### src/rtl/edge_list_reader.sv
`default_nettype none
// ============================================================================
// Module      : edge_list_reader
// Description : Walks a graph image in dmem (header at BASE, packed edge
//               words after it) and streams one (u,v) edge per handshake.
//               Optional feature macro: EDGE_RANGE_CHECK_EN (drops edges whose
//               endpoints fall outside n_nodes and raises a sticky err).
// Revision    : 1.0 - initial release
// ============================================================================
module edge_list_reader #(
    parameter int                DATA_W = 32,
    parameter int                ADDR_W = 16,
    parameter logic [ADDR_W-1:0] BASE   = '0
) (
    input  logic              clk,
    input  logic              rst,
    input  logic              start,
    output logic [ADDR_W-1:0] mem_a,
    input  logic [DATA_W-1:0] mem_rd,
    output logic [7:0]        n_nodes,
    output logic [7:0]        n_edges,
    output logic [15:0]       hdr_aux,
    output logic              e_valid,
    input  logic              e_ready,
    output logic [7:0]        e_u,
    output logic [7:0]        e_v,
    output logic              busy,
    output logic              done,
    output logic              err
);

    typedef enum logic [2:0] {
        S_IDLE    = 3'd0,
        S_HDR     = 3'd1,
        S_FETCH   = 3'd2,
        S_EMIT_HI = 3'd3,
        S_EMIT_LO = 3'd4,
        S_DONE    = 3'd5
    } state_t;

    state_t            r_state;
    state_t            w_state;
    logic [7:0]        r_remaining;
    logic [7:0]        w_remaining;
    logic [15:0]       r_word_lo;
    logic [15:0]       w_word_lo;
    logic [ADDR_W-1:0] w_mem_a;
    logic [7:0]        w_n_nodes;
    logic [7:0]        w_n_edges;
    logic [15:0]       w_hdr_aux;
    logic              w_e_valid;
    logic [7:0]        w_e_u;
    logic [7:0]        w_e_v;
    logic              w_fetch_ok;
    logic              w_lo_ok;
    logic              w_slot_done;

`ifdef EDGE_RANGE_CHECK_EN
    // An out-of-range edge is loaded with e_valid low, so its slot retires
    // on its own after one cycle without waiting for e_ready.
    assign w_fetch_ok  = (mem_rd[31:24] < n_nodes) && (mem_rd[23:16] < n_nodes);
    assign w_lo_ok     = (r_word_lo[15:8] < n_nodes) && (r_word_lo[7:0] < n_nodes);
    assign w_slot_done = e_valid ? e_ready : 1'b1;
`else
    assign w_fetch_ok  = 1'b1;
    assign w_lo_ok     = 1'b1;
    assign w_slot_done = e_ready;
`endif

    always_ff @(posedge clk) begin
        if (rst) begin
            r_state     <= S_IDLE;
            mem_a       <= '0;
            n_nodes     <= 8'd0;
            n_edges     <= 8'd0;
            hdr_aux     <= 16'd0;
            r_remaining <= 8'd0;
            r_word_lo   <= 16'd0;
            e_valid     <= 1'b0;
            e_u         <= 8'd0;
            e_v         <= 8'd0;
        end else begin
            r_state     <= w_state;
            mem_a       <= w_mem_a;
            n_nodes     <= w_n_nodes;
            n_edges     <= w_n_edges;
            hdr_aux     <= w_hdr_aux;
            r_remaining <= w_remaining;
            r_word_lo   <= w_word_lo;
            e_valid     <= w_e_valid;
            e_u         <= w_e_u;
            e_v         <= w_e_v;
        end
    end

    always_comb begin
        w_state     = r_state;
        w_mem_a     = mem_a;
        w_n_nodes   = n_nodes;
        w_n_edges   = n_edges;
        w_hdr_aux   = hdr_aux;
        w_remaining = r_remaining;
        w_word_lo   = r_word_lo;
        w_e_valid   = e_valid;
        w_e_u       = e_u;
        w_e_v       = e_v;
        case (r_state)
            S_IDLE: begin
                if (start) begin
                    w_state = S_HDR;
                    w_mem_a = BASE;
                end
            end
            S_HDR: begin
                w_n_nodes   = mem_rd[31:24];
                w_n_edges   = mem_rd[23:16];
                w_hdr_aux   = mem_rd[15:0];
                w_remaining = mem_rd[23:16];
                if (mem_rd[23:16] == 8'd0) begin
                    w_state = S_DONE;
                end else begin
                    w_state = S_FETCH;
                    w_mem_a = BASE + ADDR_W'(1);
                end
            end
            S_FETCH: begin
                // The high half goes straight to the output register so the
                // first edge of a word is presented the cycle after the read.
                w_word_lo = mem_rd[15:0];
                w_e_u     = mem_rd[31:24];
                w_e_v     = mem_rd[23:16];
                w_e_valid = w_fetch_ok;
                w_state   = S_EMIT_HI;
            end
            S_EMIT_HI: begin
                if (w_slot_done) begin
                    w_remaining = r_remaining - 8'd1;
                    if (r_remaining == 8'd1) begin
                        w_e_valid = 1'b0;
                        w_state   = S_DONE;
                    end else begin
                        w_e_u     = r_word_lo[15:8];
                        w_e_v     = r_word_lo[7:0];
                        w_e_valid = w_lo_ok;
                        w_state   = S_EMIT_LO;
                    end
                end
            end
            S_EMIT_LO: begin
                if (w_slot_done) begin
                    w_remaining = r_remaining - 8'd1;
                    w_e_valid   = 1'b0;
                    if (r_remaining == 8'd1) begin
                        w_state = S_DONE;
                    end else begin
                        w_mem_a = mem_a + ADDR_W'(1);
                        w_state = S_FETCH;
                    end
                end
            end
            S_DONE: begin
                w_state = S_IDLE;
            end
            default: begin
                w_state   = S_IDLE;
                w_e_valid = 1'b0;
            end
        endcase
    end

    assign busy = (r_state != S_IDLE);
    assign done = (r_state == S_DONE);

`ifdef EDGE_RANGE_CHECK_EN
    logic r_err;

    always_ff @(posedge clk) begin
        if (rst) begin
            r_err <= 1'b0;
        end else if ((r_state == S_IDLE) && start) begin
            r_err <= 1'b0;
        end else if (((r_state == S_EMIT_HI) || (r_state == S_EMIT_LO)) && !e_valid) begin
            r_err <= 1'b1;
        end
    end

    assign err = r_err;
`else
    assign err = 1'b0;
`endif

endmodule
`default_nettype wire

### config.mk
export PLATFORM = asap7
export DESIGN_NAME = edge_list_reader
export DESIGN_NICKNAME = d
export VERILOG_FILES = /design/src/rtl/edge_list_reader.sv
export SDC_FILE = /design/constraint.sdc
export NUM_CORES = 1
export LEC_CHECK = 0
export ABC_AREA = 1
export BUFFER_PORTS_ARGS = -buffer_cell BUFx3_ASAP7_75t_R
export CAP_MARGIN = 20
export CORE_MARGIN = 1.2
export CORE_UTILIZATION = 40
export CORNER = TC
export DETAILED_ROUTE_END_ITERATION = 7
export SLEW_MARGIN = 20
export SYNTH_ARGS = -nofsm -noshare
export SYNTH_HDL_FRONTEND = slang
export SYNTH_SLANG_ARGS = --single-unit
### constraint.sdc
# times in ps, capacitances in fF
create_clock -name clk -period 557 [get_ports clk]
set_input_delay 27.85 -clock clk [delete_from_list [all_inputs] [get_ports clk]]
set_output_delay 27.85 -clock clk [all_outputs]
set_load 2 [all_outputs]
==> key figures, run 1 <==
Die
  – Initial Utilization: 41.0%
  – Die span in x: 16.2 um
  – Die area: 261 um^2
  – Rows: 50
  – IO Count: 104
  – Core Area: 184 um^2
  – Die Ht: 16.2 um

Layout
  – Fraction of layout cells with a size suffix above 1: 39.3%
  – ANT cells: 0
  – Area taken by flip-flops and latches: 26.8 um^2
  – Area of the multi-input gates: 41.9 um^2
  – Area delta synth->final: 20.8%
  – Fillers: 1003
  – Nets: 799

Clock tree
  – H-tree Lvls: 3
  – CTS tree: done
  – Clk Latency, worst-skew pair: 67 ps
  – # resized after CTS: 0
  – Clk sink count: 92
  – # Post-CTS Setup Buffers: 0
  – Clock root cell: BUFx4
  – Deepest clock path buffer count: 2
  – Clk pin slew, worst setup/hold paths: 31 ps
  – CTS Buf Count: 9

Route
  – Vias per cell: 6.29
  – Drt drc: 0
  – First-pass iteration count of the detailed router: 4
  – Remaining antenna violation count: 0
  – Post-Route WL: 1600 um
  – DR WL/cell: 1.84 um
  – Vias: 5459
  – Initial DRC count: 78

GRT
  – GR peak layer: M2
  – Grt ovf: 0
  – Vias in the first global route: 5383
  – M2 Use GR: 17.1%
  – GR Layer Usage M4: 2.53%
  – M3 GRT Util: 15.0%
  – Largest net degree at the start of global routing: 52
  – First-pass GRT wire length: 2620 um
  – All-Layer GR Usage: 7.62%

Critical path
  – Critical Path End Type: flip-flop
  – Reg2reg setup slack: 154 ps
  – Startpoint Class: flip-flop
  – CP required: 615 ps
  – R2R cell count: 7
  – Reg2reg end: mem_a[15]
  – Worst setup path class: reg2reg
  – R2r startpoint: r_state[0]
  – Max FO, Critical Path: 42
  – Worst endpoint data arrival time: 461 ps

Hold path
  – Worst Hold Launch: mem_rd[18]
  – Min-Delay Endpoint: r_remaining[2]
  – Hold Path Cell Cnt: 4
  – Type of the worst min-delay path: in2reg

Timing
  – RSZ-0062 raised after global routing: no
  – Slew @ Worst Pin: 237 ps
  – F_max: 2480 MHz
  – Final hold viol count: 0
  – Final period util: 72.4%
  – Hold Slack: 3.48 ps
  – Final Skew: 5.37 ps
  – # setup viols final: 0
  – Setup TNS: 0 ps
  – Max-slew headroom: 26.1%
  – Clock period minus worst slack: 403 ps
  – Max-slew violations: 0

Job
  – Max cap viols: 0

Logic synthesis
  – Syn_area_per_cell: 0.121 um^2
  – FF+latch count, synth: 92
  – Main synth FF type: DFFHQNx1
  – Yosys cell types: 29
  – Register area share after synthesis: 35.5%
  – Most common cell in the netlist: DFFHQNx1
  – Post-Syn Instances: 625
  – Synth area leader: DFFHQNx1
  – Post-synth top cells: DFFHQNx1 (92), INVx1 (87), OA21x2 (79)
  – Top post-synthesis cells by area: DFFHQNx1 (35%), AOI21x1 (11%), OA21x2 (11%)
  – Post-synth ARST share: 0%
  – Yosys warns: 1
  – Top cell type's share of synthesized area: 35.5%
  – Syn_nets: 661
  – Netlist Area Pre-Place: 75.7 um^2

Placed design
  – Post-DP HPWL: 1180 um
  – PortBufs: 102
  – Placer Congestion: 0.560

Power
  – Worst VDD drop: 1.81 mV
  – Power per cell area: 7020 nW/um^2
  – LEAKAGE: 0.0839 uW

Status
  – Status: finished clean
[metal layers]
layer	wire length, um	up-vias
M2	660	2910
M5	62	0
M4	117	71
M1	-	2255
M6	0	0
M3	759	223
M7	0	-
[flip-flops by register name, summed over array words and instances, names as in the netlist]
register,count
e_valid,1
hdr_aux,16
r_remaining,8
e_u,8
e_v,8
r_word_lo,16
mem_a,16
n_nodes,8
r_state,3
n_edges,8
[through the flow]
step                      cell area [um^2]  setup WS [ps]  util (%)  power, uW  instances
after detailed placement              85.3            165      46.3        504        799
after floorplan                       75.7            277         -        457        625
final                                 91.4            154      49.5        642        868
after global placement                85.3            173      46.3        503        799
after CTS                             91.3            156      49.5        645        867
after global routing                  91.4            137      49.5        663        868
[worst max-delay path by stage]
| stage | to | start | cells past startpoint | slack (ps) |
|---|---|---|---|---|
| finish | mem_a[15] | r_state[0] | 7 | 154 |
| global route | mem_a[10] | r_state[0] | 7 | 137 |
| CTS | mem_a[15] | r_state[0] | 7 | 156 |
| detailed placement | mem_a[15] | r_state[0] | 7 | 165 |
| global placement | mem_a[11] | r_state[0] | 7 | 173 |
| floorplan | e_u[7] | r_state[2] | 9 | 277 |
[layout make-up]
class,count,share of cell area [%]
Tie cell,1,0.0479
Tap cell,100,3.19
Multi-Input combinational cell,406,45.9
Clock inverter,2,0.255
Inverter,92,4.53
Timing Repair Buffer,161,14.6
Clock buffer,14,2.14
Sequential cell,92,29.4
[kinds of logic (layout without fill, tap and decap cells)]
kind of cell / after synthesis / count (layout) / synth area share [%]
and+or+nand+nor: 195 / 195 / 24.5
AOI/OAI and AO/OA: 203 / 203 / 29.2
buffers and inverters: 126 / 269 / 9.06
DFF: 92 / 92 / 35.5
other: 1 / 1 / 0.0578
xor gates and xnor gates: 8 / 8 / 1.70
[critical path, stage by stage (launching register included)]
cell      delay (ps)
DFFHQNx1          85
INVx3             24
AND3x4            65
NAND2x1           24
NAND2x2           64
NOR2x2            76
NAND2x1           36
AOI21x1           13
[power by group]
part           internal [uW]  switching, uW
Clock                   69.6           71.5
Combinational            108            128
Sequential               246           19.1
[placed cells by master (no fill, tap or decap), drive strengths merged]
cell type and instances:
BUF 175, OAI21 35, XOR2 6, OA21 79, DFFHQN 92, XNOR2 2
TIELO 1, AND2 23, AND3 3, AO21 16, OR4 1, AOI21 72
NAND2 73, INV 94, NAND3 9, NOR3 2, AOI211 1, OR3 10
NOR2 74
[timing repair]
action	in CTS	in global routing
endpoints found under the hold margin	51	1
hold buffers	52	1
endpoints found under the setup margin	0	0
No activity file was read; power rests on OpenSTA's default activity.
==> run 2: changes to the inputs <==
==> constraint.sdc (replaced) <==
# times in ps, capacitances in fF
create_clock -name clk -period 400 [get_ports clk]
set_input_delay 20 -clock clk [delete_from_list [all_inputs] [get_ports clk]]
set_output_delay 20 -clock clk [all_outputs]
set_load 2 [all_outputs]
==> run 2 against run 1 <==
Count of clock-buffer cells in the layout stayed put; sequential share of layout area is 0.051 points lower; worst setup slack worse by 110 ps; total power is 35% higher; non-clock buffer count is 8 higher; routed wire length is 1.3% lower; combinational power is 40% higher; first-iteration DRC count is 26% lower; register-to-register slack worse by 110 ps; largest cell class unchanged; highest routed layer unchanged.
==> key figures, run 2 (synthesis results as in run 1) <==
Power
  – Clock network power share: 19.0% (was 22.0%)
  – Sequential Power Share: 42.7% (was 41.3%)
  – Net Sw Power: 299 uW (was 218 uW)
  – Cell internal pwr: 565 uW (was 423 uW)
  – Switch share: 34.6% (was 34.0%)
  – LEAKAGE: 0.0838 uW (was 0.0839 uW)
  – Comb pwr share: 38.3% (was 36.7%)
  – Power per cell area: 9440 nW/um^2 (was 7020 nW/um^2)
  – Total power: 864 uW (was 642 uW)
  – Worst VDD drop: 2.58 mV (was 1.81 mV)

Timing
  – Clock period minus worst slack: 355 ps (was 403 ps)
  – Max-slew violations: 0 (unchanged)
  – Worst setup margin: 44.9 ps (was 154 ps)
  – Max-slew headroom: 28.7% (was 26.1%)
  – F_max: 2820 MHz (was 2480 MHz)
  – Setup TNS: 0 ps (unchanged)
  – Final Skew: 4.81 ps (was 5.37 ps)
  – Final hold viol count: 0 (unchanged)
  – Slew @ Worst Pin: 228 ps (was 237 ps)
  – RSZ-0062 raised after global routing: no (unchanged)
  – Final period util: 88.8% (was 72.4%)
  – # setup viols final: 0 (unchanged)

Clock tree
  – Deepest clock path buffer count: 2 (unchanged)
  – # resized after CTS: 0 (unchanged)
  – Clock root cell: BUFx4 (unchanged)
  – CTS tree: done (unchanged)
  – Clk Latency, worst-skew pair: 66 ps (was 67 ps)
  – CTS Buf Count: 9 (unchanged)
  – # Post-CTS Setup Buffers: 0 (unchanged)
  – Clk sink count: 92 (unchanged)
  – Clk pin slew, worst setup/hold paths: 29 ps (was 31 ps)
  – H-tree Lvls: 3 (unchanged)

Layout
  – Nets: 807 (was 799)
  – ANT cells: 0 (unchanged)
  – Commonest non-fill, non-tap cell in the layout: BUFx3 (unchanged)
  – Area of the multi-input gates: 41.9 um^2 (unchanged)
  – Fraction of layout cells with a size suffix above 1: 39.9% (was 39.3%)
  – Top flop regs: hdr_aux x16, mem_a x16, r_word_lo x16 (unchanged)
  – Area delta synth->final: 21.0% (was 20.8%)
  – Commonest cells after routing, fill and taps aside: BUFx3 (111), DFFHQNx1 (92), INVx1 (86), OA21x2 (79), NOR2x1 (73) (was BUFx3 (108), DFFHQNx1 (92), INVx1 (86), OA21x2 (79), NOR2x1 (73))
  – Fillers: 944 (was 1003)
  – Area taken by flip-flops and latches: 26.8 um^2 (unchanged)

Route
  – Vias per cell: 6.18 (was 6.29)
  – Drt drc: 0 (unchanged)
  – Remaining antenna violation count: 0 (unchanged)
  – Initial DRC count: 58 (was 78)
  – DR WL/cell: 1.80 um (was 1.84 um)
  – First-pass iteration count of the detailed router: 4 (unchanged)
  – Post-Route WL: 1580 um (was 1600 um)
  – Vias: 5411 (was 5459)

Placed design
  – Post-DP HPWL: 1170 um (was 1180 um)
  – Placer Congestion: 0.550 (was 0.560)
  – PortBufs: 102 (unchanged)
  – Setup WS pre-CTS: 47.6 ps (was 165 ps)

Die
  – Initial Utilization: 41.0% (unchanged)
  – Die Ht: 16.2 um (unchanged)
  – Die span in x: 16.2 um (unchanged)
  – Rows: 50 (unchanged)
  – Die area: 261 um^2 (unchanged)
  – IO Count: 104 (unchanged)
  – Core Area: 184 um^2 (unchanged)

Critical path
  – Worst Setup EP: e_v[3] (was mem_a[15])
  – Max FO, Critical Path: 26 (was 42)
  – Reg2reg setup slack: 45 ps (was 154 ps)
  – CP required: 451 ps (was 615 ps)
  – Critical Path End Type: flip-flop (unchanged)
  – Worst setup path class: reg2reg (unchanged)
  – Startpoint Class: flip-flop (unchanged)
  – Worst setup path startpoint: r_state[2] (was r_state[0])
  – Worst endpoint data arrival time: 406 ps (was 461 ps)
  – R2r startpoint: r_state[2] (was r_state[0])
  – R2R cell count: 8 (was 7)
  – Reg2reg end: e_v[3] (was mem_a[15])

Status
  – Status: finished clean (unchanged)

Hold path
  – Worst Hold Launch: mem_rd[16] (was mem_rd[18])
  – Type of the worst min-delay path: in2reg (unchanged)

GRT
  – First-pass GRT wire length: 2570 um (was 2620 um)
  – Grt ovf: 0 (unchanged)
  – Largest net degree at the start of global routing: 52 (unchanged)
  – Vias in the first global route: 5271 (was 5383)
  – All-Layer GR Usage: 7.50% (was 7.62%)

Job
  – Max cap viols: 0 (unchanged)
## run 2: cell types whose count changed in the layout (fill, tap and decap cells not counted), sizes merged
cell  change
BUF       +8
## run 2: cell type report
type                            count  area share (%)
Tap cell                          100            3.19
Sequential cell                    92            29.3
Clock buffer                       14            1.69
Timing Repair Buffer              169            15.2
Tie cell                            1          0.0478
Clock inverter                      2           0.191
Multi-Input combinational cell    406            45.8
Inverter                           92            4.52
## run 2: worst min-delay path by stage
| stage | cells after the start | end | slack (ps) |
|---|---|---|---|
| 6_report | 4 | n_edges[0] | 2 |
| 5_1_grt | 4 | n_edges[0] | 1 |
| 4_1_cts | 4 | n_edges[4] | 0.8 |
| 3_5_place_dp | 2 | r_word_lo[4] | 47 |
| 3_3_place_gp | 2 | r_word_lo[11] | 47 |
| 2_1_floorplan | 1 | r_word_lo[0] | 31 |
## run 2: power by group through the flow
stage	Combinational, uW	Sequential (uW)	Clock [uW]
3_5_place_dp	324	382	0
6_report	331	369	164
4_1_cts	334	370	167
3_3_place_gp	321	382	0
2_1_floorplan	261	376	0
5_1_grt	349	372	174
## run 2: metal layers
layer,up-vias,GRT usage (%),wire [um]
M1,2271,-,-
M3,225,15.3,749
M5,0,2.35,60
M2,2847,16.5,652
M4,68,2.22,118
M6,0,0,0
M7,-,0,0
## run 2: critical path, stage by stage (launching register included)
cell and delay, ps:
DFFHQNx1 80, INVx3 24, NOR2x1 25, NAND2x2 55, INVx2 25, NAND2x1 25
NAND2x2 47, AND2x2 40, NOR2x1 12
## run 2: repair_timing
| action | 4_1_cts | 5_1_grt |
|---|---|---|
| hold buffers | 57 | 1 |
| endpoints found under the hold margin | 71 | 1 |
| endpoints found under the setup margin | 0 | 0 |
## run 2: per-stage QoR
stage	cells	area [um^2]	util, %	hold WS, ps
2_1_floorplan	625	75.7	-	30.8
3_3_place_gp	802	85.6	46.4	47.3
3_5_place_dp	802	85.6	46.4	47.3
4_1_cts	875	91.5	49.6	0.833
5_1_grt	876	91.5	49.6	1.36
6_report	876	91.5	49.6	2.50
==> run 3: changes to the inputs <==
--- a/config.mk
+++ b/config.mk
@@ -12,6 +12,8 @@
 export CORE_UTILIZATION = 40
 export CORNER = TC
 export DETAILED_ROUTE_END_ITERATION = 7
+export PLACE_DENSITY = 0.59
+export RECOVER_POWER = 50
 export SLEW_MARGIN = 20
 export SYNTH_ARGS = -nofsm -noshare
 export SYNTH_HDL_FRONTEND = slang
==> constraint.sdc (replaced) <==
# times in ps, capacitances in fF
create_clock -name clk -period 400 [get_ports clk]
set_input_delay 20 -clock clk [delete_from_list [all_inputs] [get_ports clk]]
set_output_delay 20 -clock clk [all_outputs]
set_load 1 [all_outputs]
==> run 3 against run 2 <==
Via count rose by 1.6%; flip-flop and latch count did not move; hold slack got worse by 0.91 ps; utilization fell by 0.64 points; worst setup slack improved by 41 ps; critical path type unchanged; final cell count fell by 0.23%; largest power group unchanged; combinational power fell by 6.0%; design area fell by 1.3%; sequential share of layout area rose by 0.38 points; critical path depth did not move.
==> key figures, run 3 (synthesis results as in run 1) <==
Die
  – Die span in x: 16.2 um (unchanged)
  – Core Area: 184 um^2 (unchanged)
  – Rows: 50 (unchanged)
  – Die Ht: 16.2 um (unchanged)
  – Die area: 261 um^2 (unchanged)
  – Initial Utilization: 41.0% (unchanged)
  – IO Count: 104 (unchanged)

Layout
  – Area of the multi-input gates: 41.9 um^2 (unchanged)
  – Fraction of layout cells with a size suffix above 1: 39.7% (was 39.9%)
  – Commonest cells after routing, fill and taps aside: BUFx2 (127), DFFHQNx1 (92), INVx1 (87), OA21x2 (79), NOR2x1 (73) (was BUFx3 (111), DFFHQNx1 (92), INVx1 (86), OA21x2 (79), NOR2x1 (73))
  – ANT cells: 0 (unchanged)
  – Nets: 808 (was 807)
  – Commonest non-fill, non-tap cell in the layout: BUFx2 (was BUFx3)
  – Top flop regs: hdr_aux x16, mem_a x16, r_word_lo x16 (unchanged)
  – Area delta synth->final: 19.4% (was 21.0%)
  – Fillers: 1016 (was 944)
  – Area taken by flip-flops and latches: 26.8 um^2 (unchanged)

Power
  – Comb pwr share: 37.5% (was 38.3%)
  – Cell internal pwr: 546 uW (was 565 uW)
  – Sequential Power Share: 44.5% (was 42.7%)
  – Total power: 829 uW (was 864 uW)
  – LEAKAGE: 0.0800 uW (was 0.0838 uW)
  – Worst VDD drop: 2.57 mV (was 2.58 mV)
  – Power per cell area: 9170 nW/um^2 (was 9440 nW/um^2)
  – Switch share: 34.1% (was 34.6%)
  – Clock network power share: 18.0% (was 19.0%)
  – Net Sw Power: 282 uW (was 299 uW)

Clock tree
  – CTS Buf Count: 9 (unchanged)
  – CTS tree: done (unchanged)
  – Clk sink count: 92 (unchanged)
  – Clock root cell: BUFx4 (unchanged)
  – # Post-CTS Setup Buffers: 0 (unchanged)
  – Deepest clock path buffer count: 2 (unchanged)
  – Clk Latency, worst-skew pair: 65 ps (was 66 ps)
  – Post-CTS Hold Fix Bufs: 58 (was 57)
  – H-tree Lvls: 3 (unchanged)
  – # resized after CTS: 0 (unchanged)
  – Clk pin slew, worst setup/hold paths: 27 ps (was 29 ps)

Critical path
  – Worst setup path class: reg2reg (unchanged)
  – Critical path's top delay family: simple AND/OR/NAND/NOR gates (unchanged)
  – Critical path's largest stage delay: 71 ps (was 80 ps)
  – Max FO, Critical Path: 26 (unchanged)
  – Critical Path, Cell by Cell: NAND2x1, NOR2x1, NAND2x1, OAI21x1, INVx1, NAND2x2, AND2x2, NOR2x1 (was INVx3, NOR2x1, NAND2x2, INVx2, NAND2x1, NAND2x2, AND2x2, NOR2x1)
  – Startpoint Class: flip-flop (unchanged)
  – CP required: 461 ps (was 451 ps)
  – Worst path buffer plus inverter count: 1 (was 2)
  – Slowest stage cell, crit path: DFFHQNx1 (unchanged)
  – Worst endpoint data arrival time: 375 ps (was 406 ps)
  – Critical Path End Type: flip-flop (unchanged)

Timing
  – F_max: 3180 MHz (was 2820 MHz)
  – RSZ-0062 raised after global routing: no (unchanged)
  – Clock period minus worst slack: 315 ps (was 355 ps)
  – # setup viols final: 0 (unchanged)
  – Max-slew headroom: 36.7% (was 28.7%)
  – Slew @ Worst Pin: 203 ps (was 228 ps)
  – Max-slew violations: 0 (unchanged)
  – Final period util: 78.7% (was 88.8%)
  – Final Skew: 3.93 ps (was 4.81 ps)
  – Worst setup margin: 85.4 ps (was 44.9 ps)
  – Final hold viol count: 0 (unchanged)
  – Setup TNS: 0 ps (unchanged)

Route
  – M4 wire len: 107 um (was 118 um)
  – M3 wire len: 781 um (was 749 um)
  – First-pass iteration count of the detailed router: 3 (was 4)
  – Vias per cell: 6.29 (was 6.18)
  – Remaining antenna violation count: 0 (unchanged)
  – Initial DRC count: 76 (was 58)
  – Post-Route WL: 1610 um (was 1580 um)
  – Vias: 5500 (was 5411)
  – DR WL/cell: 1.84 um (was 1.80 um)
  – M2 Wirelength: 650 um (was 652 um)
  – Drt drc: 0 (unchanged)

Placed design
  – PortBufs: 102 (unchanged)
  – Placer Congestion: 0.558 (was 0.550)
  – Setup WS pre-CTS: 86.1 ps (was 47.6 ps)
  – Post-DP HPWL: 1180 um (was 1170 um)

GRT
  – Grt ovf: 0 (unchanged)
  – All-Layer GR Usage: 7.74% (was 7.50%)
  – First-pass GRT wire length: 2660 um (was 2570 um)
  – Largest net degree at the start of global routing: 43 (was 52)
  – Vias in the first global route: 5555 (was 5271)

Job
  – Max cap viols: 0 (unchanged)

Status
  – Status: finished clean (unchanged)

Hold path
  – Type of the worst min-delay path: in2reg (unchanged)
[run 3: cell types whose count changed in the layout (fill, tap and decap cells not counted)]
cell    delta
BUFx2     +68
BUFx3     -68
BUFx4f     -2
BUFx6f     +1
INVx1      +1
INVx3      -2
[run 3: path summary, 6_finish.rpt]
path              cells past startpoint  slack, ps           start    endpoint
hold reg to reg                       2         66         e_valid     e_valid
hold / removal                        4          2      mem_rd[17]  n_edges[1]
setup / recovery                      8         85  r_remaining[3]      e_v[2]
setup reg to reg                      8         85  r_remaining[3]      e_v[2]
[run 3: power groups by stage]
stage / sequential [uW] / clock (uW) / combinational, uW
floorplan: 376 / 0 / 250
global placement: 381 / 0 / 311
detailed placement: 382 / 0 / 314
CTS: 369 / 152 / 324
global route: 372 / 161 / 329
finish: 369 / 149 / 311
[run 3: worst min-delay path, stage by stage]
cell,delay [ps]
BUFx2,15
BUFx3,18
NAND2x1,17
AOI21x1,12
[run 3: through the flow]
step           instance area, um^2  hold slack, ps  instances  utilization, %
5_1_grt                       90.4           0.755        874            49.0
3_5_place_dp                  85.6            47.3        802            46.4
3_3_place_gp                  85.6            47.2        802            46.4
4_1_cts                       91.3           0.200        873            49.5
2_1_floorplan                 75.7            30.8        625               -
6_report                      90.4            1.58        874            49.0
[run 3: per-layer routing]
layer | up-vias | track usage, % | share of wire, %
M2 | 2944 | 16.7 | 40
M5 | 0 | 2.83 | 4.4
M3 | 208 | 15.7 | 49
M7 | - | 0 | 0
M6 | 0 | 0 | 0
M4 | 77 | 2.44 | 6.7
M1 | 2271 | - | -
[run 3: cell type report]
class / count / area share [%]
clock buffer: 12 / 1.45
clock inverter: 1 / 0.113
inverter: 92 / 4.55
multi-input combinational: 406 / 46.4
sequential: 92 / 29.7
tap: 100 / 3.23
tie: 1 / 0.0484
timing repair buffer: 170 / 14.5
